File: src/rtl/spi_pkg.sv
// Shared types and defaults for the SPI responder.
package spi_pkg;

  // Default word length in bits.
  localparam int unsigned DefaultDataW = 8;

  // Default synchronizer depth for SCK, CS and MOSI.
  localparam int unsigned DefaultSyncStages = 2;

  // Fill bit for the word sent when no transmit word is queued (all ones).
  localparam logic DefaultTxBit = 1'b1;

  // Frame state: IDLE outside a frame, ACTIVE while chip select is asserted.
  typedef enum logic [0:0] {
    StIdle,
    StActive
  } spi_state_e;

endpackage

File: src/rtl/spi_sync_edge.sv
// Multi-flop synchronizer with single-cycle rise/fall pulses on the synchronized value.
module spi_sync_edge #(
  parameter int unsigned Stages   = 2,
  parameter logic        ResetVal = 1'b0
) (
  input  logic clk_i,
  input  logic rst_ni,
  input  logic d_i,
  output logic rise_o,
  output logic fall_o
);

  logic [Stages-1:0] sync_q;
  logic              dly_q;
  logic              sync_s;

  assign sync_s = sync_q[Stages-1];

  // Synchronizer chain plus a one-cycle-delayed copy of its output for edge detection.
  always_ff @(posedge clk_i or negedge rst_ni) begin
    if (!rst_ni) begin
      sync_q <= {Stages{ResetVal}};
      dly_q  <= ResetVal;
    end else begin
      sync_q <= {sync_q[Stages-2:0], d_i};
      dly_q  <= sync_s;
    end
  end

  // Edge pulses compare the synchronized level against its delayed copy.
  always_comb begin
    rise_o = sync_s & ~dly_q;
    fall_o = ~sync_s & dly_q;
  end

endmodule

File: src/rtl/spi_responder.sv
// SPI mode-3 responder: oversampled SCK/CS/MOSI, MSB-first shift registers, a one-word
// transmit holding register and a parallel receive output.
module spi_responder
  import spi_pkg::*;
#(
  parameter int unsigned       DATA_W      = DefaultDataW,
  parameter int unsigned       SYNC_STAGES = DefaultSyncStages,
  parameter logic [DATA_W-1:0] TX_DEFAULT  = {DATA_W{DefaultTxBit}}
) (
  input  logic              sys_clk,
  input  logic              sys_rst_n,
  input  logic              spi_clk_i,
  input  logic              spi_cs_i,
  input  logic              spi_mosi_i,
  output logic              spi_miso_o,
  output logic              spi_miso_oe_o,
  output logic [DATA_W-1:0] rx_data_o,
  output logic              rx_valid_o,
  input  logic [DATA_W-1:0] tx_data_i,
  input  logic              tx_load_i,
  output logic              tx_ready_o,
  output logic              tx_underrun_o,
  output logic              frame_abort_o,
  output logic              busy_o
);

  localparam int unsigned     CntW    = $clog2(DATA_W);
  localparam logic [CntW-1:0] LastBit = CntW'(DATA_W - 1);

  logic sck_rise, sck_fall;
  logic cs_rise, cs_fall;
  logic mosi_s;

  logic [SYNC_STAGES-1:0] mosi_sync_q;

  spi_state_e        state_q;
  logic [CntW-1:0]   bit_cnt_q;
  logic [DATA_W-2:0] tx_shift_q;
  logic [DATA_W-2:0] rx_shift_q;
  logic [DATA_W-1:0] rx_data_q;
  logic              rx_valid_q;
  logic              miso_q;
  logic              oe_q;
  logic              underrun_q;
  logic              abort_q;

  logic [DATA_W-1:0] hold_q, hold_d;
  logic              hold_full_q, hold_full_d;

  logic              cs_edge;
  logic              sck_act_fall;
  logic              sck_act_rise;
  logic              word_start;
  logic [DATA_W-1:0] tx_src;
  logic [DATA_W-1:0] rx_word;

  // SCK resets to its idle-high level. CS resets low so that a CS still held low when reset
  // releases produces no falling edge: a new frame needs a genuine CS falling edge.
  spi_sync_edge #(
    .Stages  (SYNC_STAGES),
    .ResetVal(1'b1)
  ) u_sck_sync (
    .clk_i (sys_clk),
    .rst_ni(sys_rst_n),
    .d_i   (spi_clk_i),
    .rise_o(sck_rise),
    .fall_o(sck_fall)
  );

  spi_sync_edge #(
    .Stages  (SYNC_STAGES),
    .ResetVal(1'b0)
  ) u_cs_sync (
    .clk_i (sys_clk),
    .rst_ni(sys_rst_n),
    .d_i   (spi_cs_i),
    .rise_o(cs_rise),
    .fall_o(cs_fall)
  );

  // MOSI needs only the level, delayed by the same depth as SCK so they stay aligned.
  always_ff @(posedge sys_clk or negedge sys_rst_n) begin
    if (!sys_rst_n) begin
      mosi_sync_q <= '0;
    end else begin
      mosi_sync_q <= {mosi_sync_q[SYNC_STAGES-2:0], spi_mosi_i};
    end
  end

  assign mosi_s = mosi_sync_q[SYNC_STAGES-1];

  // Qualified SCK events: only in ACTIVE, and dropped when a CS edge lands in the same cycle.
  always_comb begin
    cs_edge      = cs_rise | cs_fall;
    sck_act_fall = (state_q == StActive) && !cs_edge && sck_fall;
    sck_act_rise = (state_q == StActive) && !cs_edge && sck_rise;
    word_start   = sck_act_fall && (bit_cnt_q == '0);
    tx_src       = hold_full_q ? hold_q : TX_DEFAULT;
    rx_word      = {rx_shift_q, mosi_s};
  end

  // Holding register: consumption at word start takes priority; a load is accepted only when
  // the register was empty at the start of the cycle, so a load racing an empty word start
  // is kept for the next word.
  always_comb begin
    hold_d      = hold_q;
    hold_full_d = hold_full_q;
    if (word_start && hold_full_q) begin
      hold_full_d = 1'b0;
    end else if (tx_load_i && !hold_full_q) begin
      hold_d      = tx_data_i;
      hold_full_d = 1'b1;
    end
  end

  // Holding register state.
  always_ff @(posedge sys_clk or negedge sys_rst_n) begin
    if (!sys_rst_n) begin
      hold_q      <= '0;
      hold_full_q <= 1'b0;
    end else begin
      hold_q      <= hold_d;
      hold_full_q <= hold_full_d;
    end
  end

  // Frame FSM with shift registers and registered outputs.
  always_ff @(posedge sys_clk or negedge sys_rst_n) begin
    if (!sys_rst_n) begin
      state_q    <= StIdle;
      bit_cnt_q  <= '0;
      tx_shift_q <= '0;
      rx_shift_q <= '0;
      rx_data_q  <= '0;
      rx_valid_q <= 1'b0;
      miso_q     <= 1'b0;
      oe_q       <= 1'b0;
      underrun_q <= 1'b0;
      abort_q    <= 1'b0;
    end else begin
      rx_valid_q <= 1'b0;
      underrun_q <= 1'b0;
      abort_q    <= 1'b0;
      case (state_q)
        StIdle: begin
          if (cs_fall) begin
            state_q   <= StActive;
            bit_cnt_q <= '0;
            oe_q      <= 1'b1;
          end
        end
        StActive: begin
          if (cs_rise) begin
            state_q   <= StIdle;
            bit_cnt_q <= '0;
            oe_q      <= 1'b0;
            abort_q   <= (bit_cnt_q != '0);
          end else begin
            if (sck_act_fall) begin
              if (bit_cnt_q == '0) begin
                // Word start: MSB goes out now, the remaining bits wait in tx_shift.
                miso_q     <= tx_src[DATA_W-1];
                tx_shift_q <= tx_src[DATA_W-2:0];
                underrun_q <= ~hold_full_q;
              end else begin
                miso_q     <= tx_shift_q[DATA_W-2];
                tx_shift_q <= tx_shift_q << 1;
              end
            end
            if (sck_act_rise) begin
              rx_shift_q <= rx_word[DATA_W-2:0];
              if (bit_cnt_q == LastBit) begin
                rx_data_q  <= rx_word;
                rx_valid_q <= 1'b1;
                bit_cnt_q  <= '0;
              end else begin
                bit_cnt_q <= bit_cnt_q + CntW'(1);
              end
            end
          end
        end
        default: begin
          state_q <= StIdle;
        end
      endcase
    end
  end

  // Output assignments.
  always_comb begin
    spi_miso_o    = miso_q;
    spi_miso_oe_o = oe_q;
    rx_data_o     = rx_data_q;
    rx_valid_o    = rx_valid_q;
    tx_ready_o    = ~hold_full_q;
    tx_underrun_o = underrun_q;
    frame_abort_o = abort_q;
    busy_o        = (state_q == StActive);
  end

endmodule

File: config.mk
export PLATFORM = ihp-sg13g2
export DESIGN_NAME = spi_responder
export DESIGN_NICKNAME = d
export VERILOG_FILES = /design/src/rtl/spi_pkg.sv /design/src/rtl/spi_sync_edge.sv /design/src/rtl/spi_responder.sv
export SDC_FILE = /design/constraint.sdc
export NUM_CORES = 1
export LEC_CHECK = 0
export ABC_CLOCK_PERIOD_IN_PS = 970
export BUFFER_PORTS_ARGS = -buffer_cell sg13g2_buf_2
export CAP_MARGIN = 10
export CORE_UTILIZATION = 40
export DETAILED_ROUTE_END_ITERATION = 10
export PLACE_DENSITY_LB_ADDON = 0.08
export SYNTH_ARGS = -nofsm -noshare
export SYNTH_HDL_FRONTEND = slang
export SYNTH_SLANG_ARGS = --single-unit
File: constraint.sdc
create_clock -name sys_clk -period 0.97 [get_ports sys_clk]
set_input_delay 0.0485 -clock sys_clk [delete_from_list [all_inputs] [get_ports sys_clk]]
set_output_delay 0.0485 -clock sys_clk [all_outputs]
set_load 0.02 [all_outputs]
==> results.yml, run 1 <==
status:
  status: "complete, no violations"
critical_path:
  crit_type: "reg -> reg"
  reg2reg_to: "rx_data_o[1]"
  cp.arrival_ns: 1.05
  r2r_start: "u_cs_sync.sync_q[1]"
  crit_path_max_fanout: 8
  crit_path_start: "u_cs_sync.sync_q[1]"
  ff2ff_path_depth: 5
  r2r_slack_ns: 0.03
  end_kind: "flop"
  critPathRequiredTime_ns: 1.08
  cp-start-kind: "flop"
drt:
  wl_um: 5001
  drt_iter0_markers: 62
  dr.pass1.iters: 4
  avgViaCountPerCell: 5.373
  drt-metal2-wl_um: 2863
  route.metal3.wl_um: 2061
  wl_metal4_um: 76
  drc: 0
  wire_per_inst_um: 23.05
  ant_nets: 0
  vias: 1166
clock_network:
  cts_max_path_buffers: 2
  cts_inserted_buffers: 9
  clock_latency_ns: 0.23
  htreeDepth: 3
  cts_tree: "done"
  path_clk_slew_ns: 0.05
  cts_root_buf: "buf_4"
  cts_sinks: 48
synth:
  ys_warn_count: 1
  synthTopCellsByArea: "dfrbpq_1, mux2_1, nor2_1"
  synth_most_common_cell: "dfrbpq_1"
  synthesis.instances: 141
  yosys.cell_types.count: 22
  ys_ff_latch: 48
  syn-cell-area_um2: 3471
  yosysSeqAreaShare_pct: 67.75
  yosysTopAreaCellShare_pct: 67.75
  ys.flop_type: "dfrbpq_1"
  syn_nets: 155
  syn_avg_cell_area_um2: 24.62
  yosysTopAreaCell: "dfrbpq_1"
  yosys-top-cells-count: "dfrbpq_1, mux2_1, nor2_1"
job:
  maxCapViolCount: 0
pwr:
  p_leak_nw: 282.4
  powerDensity_nw_per_um2: 1181
  vdd_ir_drop_max_mv: 6.375
final_layout:
  fin_util_pct: 51.27
  nets: 226
  drive_above_1_share_pct: 25.81
  antenna_cells: 0
  num-fill-cells: 469
  area_delta_synth_final_pct: 24.15
  finalInstanceArea_um2: 4309
floorplan:
  row_count: 24
  die_h_um: 128.2
  io_pins: 29
  start_util_pct: 41.30
  fp.coreArea_um2: 8404
  dieArea_um2: 16420
  taps: 0
  die_w_um: 128.2
timing:
  grt_setup_unrepaired: "yes"
  worstMarginPinSlew_ns: 0.2251
  finClkSkew_ns: 0.008094
  hold_viol: 0
  fin_ws_ns: 0.02855
  min_period_over_period_pct: 97.06
  fmax_mhz: 1062
  holdWs_ns: 0.05992
  fin_crit_ns: 0.9414
  final-setup-viol-count: 0
  slew_violations: 0
  setup_tns_ns: 0
  drv_fanout: 0
  max_slew_margin_pct: 91.02
global_routing:
  grt.metal4_usage_pct: 0
  gr-usage-metal2_pct: 12.32
  grt_pass1_vias: 1304
  groute.usage.overall_pct: 4.668
  top_usage_layer: "Metal2"
  grt_max_degree: 9
  antenna_found_initial: 0
  grt_pass1_wl_um: 8179
  use_metal3_pct: 6.978
  overflow: 0
hold_path:
  hold_path.class: "in -> async"
placed_design:
  place.gp.congestion: 0.4670
  io_buffers: 28
  placed_area_um2: 3915
  dpl.hpwl_um: 3808
  pre_cts_ws_ns: -0.04132
==> flip-flops by register name (all words and copies together), names as in the netlist <==
signal and cells:
frame_abort_o 1, spi_miso_oe_o 1, spi_miso_o 1, busy_o 1, hold_q 8, hold_full_q 1, tx_shift_q 7, u_cs_sync.dly_q 1
rx_valid_o 1, rx_data_o 8, mosi_sync_q 2, u_sck_sync.sync_q 2, rx_shift_q 7, u_cs_sync.sync_q 2, bit_cnt_q 3, tx_underrun_o 1
u_sck_sync.dly_q 1
==> layer usage <==
metal   share of wire, %  vias up
Metal2                57      488
Metal3                41        9
Metal4               1.5        0
Metal5                 0        -
Metal1                 -      669
==> worst max-delay path by stage <==
stage                              end  slack, ns  cells after the start
after global routing      rx_data_o[4]      -0.03                      5
final                     rx_data_o[1]       0.03                      5
after global placement    rx_data_o[6]     -0.009                      5
after detailed placement  rx_data_o[2]      -0.04                      5
after floorplan           rx_data_o[0]      -0.03                      5
after CTS                 rx_data_o[1]      0.002                      5
==> kinds of logic (layout without fill, tap and decap cells) <==
group                     Yosys count  in the layout  synth area share [%]
DFF                                48             48                 67.75
and+or+nand+nor                    35             35                 8.834
muxes                              30             30                 15.68
AOI/OAI and AO/OA                  14             14                 3.764
buffers and inverters              10             86                 2.300
xor gates and xnor gates            4              4                 1.673
==> per-stage QoR <==
step / total power [mW] / instances
2_1_floorplan: 3.999 / 141
3_3_place_gp: 4.231 / 188
3_5_place_dp: 4.270 / 188
4_1_cts: 5.146 / 213
5_1_grt: 5.357 / 217
6_report: 5.090 / 217
==> final cells by class <==
type | count | area (um^2) | share of cell area, %
inverters | 6 | 34.47 | 0.8000
flip-flops and latches | 48 | 2359 | 54.74
multi-input cells | 83 | 1056 | 24.51
repair buffers | 64 | 678.6 | 15.75
clock buffers | 16 | 181.4 | 4.211
==> power breakdown <==
group	total (mW)	internal, mW	switching [mW]
Combinational	0.746	0.431	0.314
Clock	0.847	0.422	0.425
Sequential	3.50	3.31	0.183
==> timing repair <==
| action | 4_1_cts | 5_1_grt |
|---|---|---|
| pin swaps | 2 | 3 |
| gates resized for setup | 3 | 1 |
| hold buffers | 8 | 3 |
| endpoints found under the setup margin | 7 | 19 |
| setup buffers | 1 | 1 |
| hold endpoints to repair | 8 | 3 |
==> critical path: stages, from the launching register on <==
cell and delay (ns):
dfrbpq_2 0.19, xor2_1 0.13, nor4_2 0.12, and2_2 0.15, buf_8 0.09, mux2_1 0.15
==> cells in the final DEF, fill, tap and decap left out, drive strengths merged <==
cell type,netlist,routed
nor2,20,20
a21o,1,1
inv,6,6
nand2,4,4
o21ai,5,5
buf,4,69
xor2,1,1
nand3,1,1
a21oi,8,8
nor4,2,2
nand3b,1,1
nor2b,1,1
xnor2,3,3
nand2b,2,2
mux2,30,30
nor3,3,3
and2,1,1
dfrbpq,48,48
dlygate4sd3,0,11
Power figures use the tool's default switching activity.
==> run 2: changes to the inputs <==
PLACE_DENSITY_LB_ADDON = default   (was 0.08)
==> results.yml, run 2 (synthesis results as in run 1) <==
status:
  status: "complete, but fails checks"
  violations: "setup timing"
floorplan:
  dieArea_um2: 16420
  start_util_pct: 41.30
  die_w_um: 128.2
  io_pins: 29
  fp.coreArea_um2: 8404
  die_h_um: 128.2
  row_count: 24
  taps: 0
pwr:
  p_int_mw: 4.175
  netSwitchingFraction_pct: 18.28
  vdd_ir_drop_max_mv: 7.915
  switchingPower_uw: 934.1
  p_leak_nw: 281.7
  powerDensity_nw_per_um2: 1167
  power_frac_clock_pct: 16.6
  pwr-share-comb_pct: 14.9
  p_total_mw: 5.109
  seq_power_share_pct: 68.5
final_layout:
  area_delta_synth_final_pct: 26.19
  antenna_cells: 0
  drive_above_1_share_pct: 27.48
  mostFrequentLayoutCell: "dfrbpq_1"
  fin_util_pct: 52.12
  num-fill-cells: 457
  nets: 231
  layout_common_cells: "dfrbpq_1, buf_2, mux2_1"
global_routing:
  grt_pass1_vias: 1314
  overflow: 0
  grt_pass1_wl_um: 8215
  grt_max_degree: 9
  groute.usage.overall_pct: 4.731
  antenna_found_initial: 0
critical_path:
  cp-start-kind: "flop"
  r2r_slack_ns: -0.03
  crit_cells: 6
  crit_family: "buffers and inverters"
  cpPeakStageDelay_ns: 0.19
  end_kind: "flop"
  crit_chain: "xor2_1, buf_2, nor4_2, buf_2, buf_8, mux2_1"
  crit_top_cell: "buf_2"
  crit_path_start: "u_cs_sync.sync_q[1]"
  r2r_start: "u_cs_sync.sync_q[1]"
  ff2ff_path_depth: 6
  critPathRequiredTime_ns: 1.09
  crit_type: "reg -> reg"
  reg2reg_to: "tx_shift_q[5]"
  crit_slowest_cell: "dfrbpq_2"
  cp.arrival_ns: 1.11
  cp.buffers_inverters: 3
  crit_path_max_fanout: 8
  crit_end: "tx_shift_q[5]"
timing:
  hold_viol: 0
  min_period_over_period_pct: 103.0
  fin_crit_ns: 0.9993
  grt_setup_unrepaired: "yes"
  drv_fanout: 0
  fin_ws_ns: -0.02929
  finClkSkew_ns: 0.003737
  slew_violations: 0
  max_slew_margin_pct: 91.13
  final-setup-viol-count: 21
  fmax_mhz: 1001
  worstMarginPinSlew_ns: 0.2225
clock_network:
  clock_latency_ns: 0.23
  cts_sinks: 48
  cts_inserted_buffers: 9
  htreeDepth: 3
  cts_root_buf: "buf_4"
  cts_max_path_buffers: 2
  cts_tree: "done"
  path_clk_slew_ns: 0.05
drt:
  drc: 0
  ant_nets: 0
  drt_iter0_markers: 50
  vias: 1229
  avgViaCountPerCell: 5.536
  wl_um: 5059
  wire_per_inst_um: 22.79
  dr.pass1.iters: 4
placed_design:
  dpl.hpwl_um: 3760
  io_buffers: 28
  place.gp.congestion: 0.5029
job:
  maxCapViolCount: 0
hold_path:
  hold_path.class: "in -> async"
-- run 2: cell count changes in the layout (fill, tap and decap cells not counted), sizes merged --
cell	before	now
buf	69	74
-- run 2: cell type report --
class / instances / area (um^2) / area share (%)
inverter: 6 / 34.47 / 0.7871
multi-input combinational: 83 / 1063 / 24.28
timing repair buffer: 69 / 740.3 / 16.90
sequential: 48 / 2361 / 53.89
clock buffer: 16 / 181.4 / 4.143
-- run 2: per-layer routing --
layer,track usage (%),vias to the layer above,wire (um)
Metal3,7.511,16,2259
Metal5,0,-,0
Metal4,0.05841,0,71
Metal2,11.86,535,2729
Metal1,-,678,-
-- run 2: power groups by stage --
stage	registers (mW)	logic [mW]	clock network, mW
3_5_place_dp	3.54	0.727	0
4_1_cts	3.51	0.757	0.874
2_1_floorplan	3.50	0.503	0
6_report	3.50	0.760	0.849
5_1_grt	3.55	0.843	0.947
3_3_place_gp	3.52	0.695	0
-- run 2: how the worst min path moves through the flow --
stage	startpoint	end	slack, ns	depth (start not counted)
6_report	sys_rst_n	rx_shift_q[2]	0.05	1
5_1_grt	sys_rst_n	rx_shift_q[2]	0.04	1
4_1_cts	tx_data_i[7]	hold_q[7]	0.0005	2
3_5_place_dp	spi_cs_i	u_cs_sync.sync_q[0]	0.14	1
3_3_place_gp	spi_cs_i	u_cs_sync.sync_q[0]	0.14	1
2_1_floorplan	spi_mosi_i	mosi_sync_q[0]	0.08	0
-- run 2: repair_timing --
action	4_1_cts	5_1_grt
hold buffers	8	3
setup buffers	4	3
hold endpoints to repair	8	3
setup endpoints to repair	18	27
pin swaps	3	3
resized for setup	5	3
-- run 2: through the flow --
| stage | instance area [um^2] | hold WS [ns] | cells | setup WS (ns) | TNS, ns |
|---|---|---|---|---|---|
| 2_1_floorplan | 3478 | 0.08073 | 141 | -0.03304 | -0.2643 |
| 3_3_place_gp | 3925 | 0.1406 | 189 | -0.02908 | -0.3521 |
| 3_5_place_dp | 3925 | 0.1415 | 189 | -0.06630 | -0.9216 |
| 4_1_cts | 4298 | 0.0005185 | 217 | -0.03983 | -0.4993 |
| 5_1_grt | 4380 | 0.04040 | 222 | -0.09976 | -2.082 |
| 6_report | 4380 | 0.05374 | 222 | -0.02929 | -0.3247 |
==> run 3: changes to the inputs <==
ABC_AREA = 1   (was default)
==> results.yml, run 3 <==
drt:
  wl_metal4_um: 51
  wire_per_inst_um: 19.92
  vias: 1418
  avgViaCountPerCell: 5.232
  dr.pass1.iters: 4
  drt-metal2-wl_um: 3160
  drc: 0
  route.metal3.wl_um: 2184
  wl_um: 5397
  ant_nets: 0
  routed.top_layer: "Metal4"
  drt_iter0_markers: 69
synth:
  synth-compound-area-share_pct: 4.990
  yosysTopAreaCellShare_pct: 64.67
  syn_nets: 214
  synthSimpleGateAreaFrac_pct: 21.91
  yosysSeqAreaShare_pct: 64.67
  yosys-mux-area-fraction_pct: 3.493
  ys_ff_latch: 48
  synth_most_common_cell: "nand2_1"
  synth-xor-area-share_pct: 0
  syn_avg_cell_area_um2: 18.18
  ys_warn_count: 1
  yosys.cell_types.count: 18
  synthesis.instances: 200
  synthTopCellsByArea: "dfrbpq_1, nand2_1, o21ai_1"
  yosysTopAreaCell: "dfrbpq_1"
  ys.flop_type: "dfrbpq_1"
  yosys-top-cells-count: "nand2_1, dfrbpq_1, o21ai_1"
  syn-cell-area_um2: 3636
  synth_comb_area_leader: "simple AND/OR/NAND/NOR gates"
floorplan:
  row_count: 24
  dieArea_um2: 16990
  fp.coreArea_um2: 8622
  taps: 0
  die_h_um: 130.3
  io_pins: 29
  die_w_um: 130.3
  start_util_pct: 42.17
timing:
  fmax_mhz: 1088
  setup_tns_ns: 0
  grt_setup_unrepaired: "yes"
  finClkSkew_ns: 0.004371
  worstMarginPinSlew_ns: 0.2401
  fin_crit_ns: 0.9195
  slew_violations: 0
  max_slew_margin_pct: 90.42
  min_period_over_period_pct: 94.79
  drv_fanout: 0
  hold_viol: 0
  holdWs_ns: 0.08323
  final-setup-viol-count: 0
clock_network:
  clock_latency_ns: 0.23
  htreeDepth: 3
  cts_inserted_buffers: 9
  cts_root_buf: "buf_4"
  path_clk_slew_ns: 0.04
  cts_max_path_buffers: 2
  cts_sinks: 48
  cts_tree: "done"
global_routing:
  grt_pass1_vias: 1440
  grt_max_degree: 9
  grt_pass1_wl_um: 8625
  overflow: 0
  antenna_found_initial: 0
  groute.usage.overall_pct: 4.537
final_layout:
  instances_no_fill: 271
  nets: 287
  drive_above_1_share_pct: 23.62
  area_delta_synth_final_pct: 21.96
  mostFrequentLayoutCell: "nand2_1"
  layout_common_cells: "nand2_1, dfrbpq_1, buf_2"
  num-fill-cells: 503
  antenna_cells: 0
critical_path:
  critPathRequiredTime_ns: 1.08
  crit_path_max_fanout: 7
  reg2reg_to: "rx_data_o[7]"
  end_kind: "flop"
  cp-start-kind: "flop"
  crit_type: "reg -> reg"
  cp.arrival_ns: 1.03
  r2r_slack_ns: 0.05
  ff2ff_path_depth: 8
  r2r_start: "u_cs_sync.dly_q"
pwr:
  vdd_ir_drop_max_mv: 11.36
  p_leak_nw: 284.0
  powerDensity_nw_per_um2: 1096
  p_total_mw: 4.860
job:
  maxCapViolCount: 0
hold_path:
  hold_path.class: "in -> async"
placed_design:
  io_buffers: 28
  dpl.hpwl_um: 3904
  place.gp.congestion: 0.4597
  place_inst: 248
status:
  status: "complete, no violations"
## run 3: layout make-up
cell class	instances	area, um^2	share of cell area, %
Timing Repair Buffer	67	720.3	16.24
Multi-Input combinational cell	128	1105	24.92
Sequential cell	48	2357	53.15
Inverter	19	121.6	2.741
Clock buffer	9	130.6	2.946
## run 3: worst max-delay path, stage by stage, from the launching register on
cell      delay, ns
dfrbpq_2       0.20
inv_4          0.03
nand2_2        0.04
nand2_2        0.05
buf_2          0.09
nor3_2         0.14
buf_4          0.15
nand3_1        0.07
nand2_1        0.04
## run 3: worst max-delay path by stage
stage	startpoint	cells after the start	endpoint
final	u_cs_sync.dly_q	8	rx_data_o[7]
after detailed placement	busy_o	5	rx_shift_q[1]
after global placement	busy_o	5	rx_shift_q[6]
after global routing	u_cs_sync.dly_q	8	bit_cnt_q[0]
after CTS	u_cs_sync.dly_q	8	rx_data_o[7]
after floorplan	busy_o	5	rx_data_o[6]
## run 3: power breakdown
group / switching, mW / internal [mW] / total, mW
logic: 0.348 / 0.355 / 0.703
clock network: 0.391 / 0.340 / 0.731
registers: 0.156 / 3.27 / 3.43
## run 3: kinds of logic after synthesis
group / after synthesis
buf+inv: 24
flops: 48
compound gates: 20
mux: 7
simple gates: 101
## run 3: what timing repair did
action / CTS / global route
pin swaps: 1 / 2
gates resized for setup: 1 / 9
endpoints found under the hold margin: 6 / 5
setup endpoints to repair: 5 / 20
setup buffers: 1 / 2
hold buffers: 6 / 5
## run 3: metal layers
metal | GRT usage (%) | up-vias
Metal5 | 0 | -
Metal4 | 0 | 0
Metal3 | 6.710 | 6
Metal2 | 12.14 | 590
Metal1 | - | 822
## run 3: per-stage QoR
stage | instance area (um^2) | util, % | setup slack [ns]
after detailed placement | 4070 | 47.20 | -0.006161
after CTS | 4307 | 49.96 | 0.02897
after global routing | 4434 | 51.43 | -0.03166
after floorplan | 3636 | - | 0.06761
final | 4434 | 51.43 | 0.05053
after global placement | 4070 | 47.20 | 0.02362
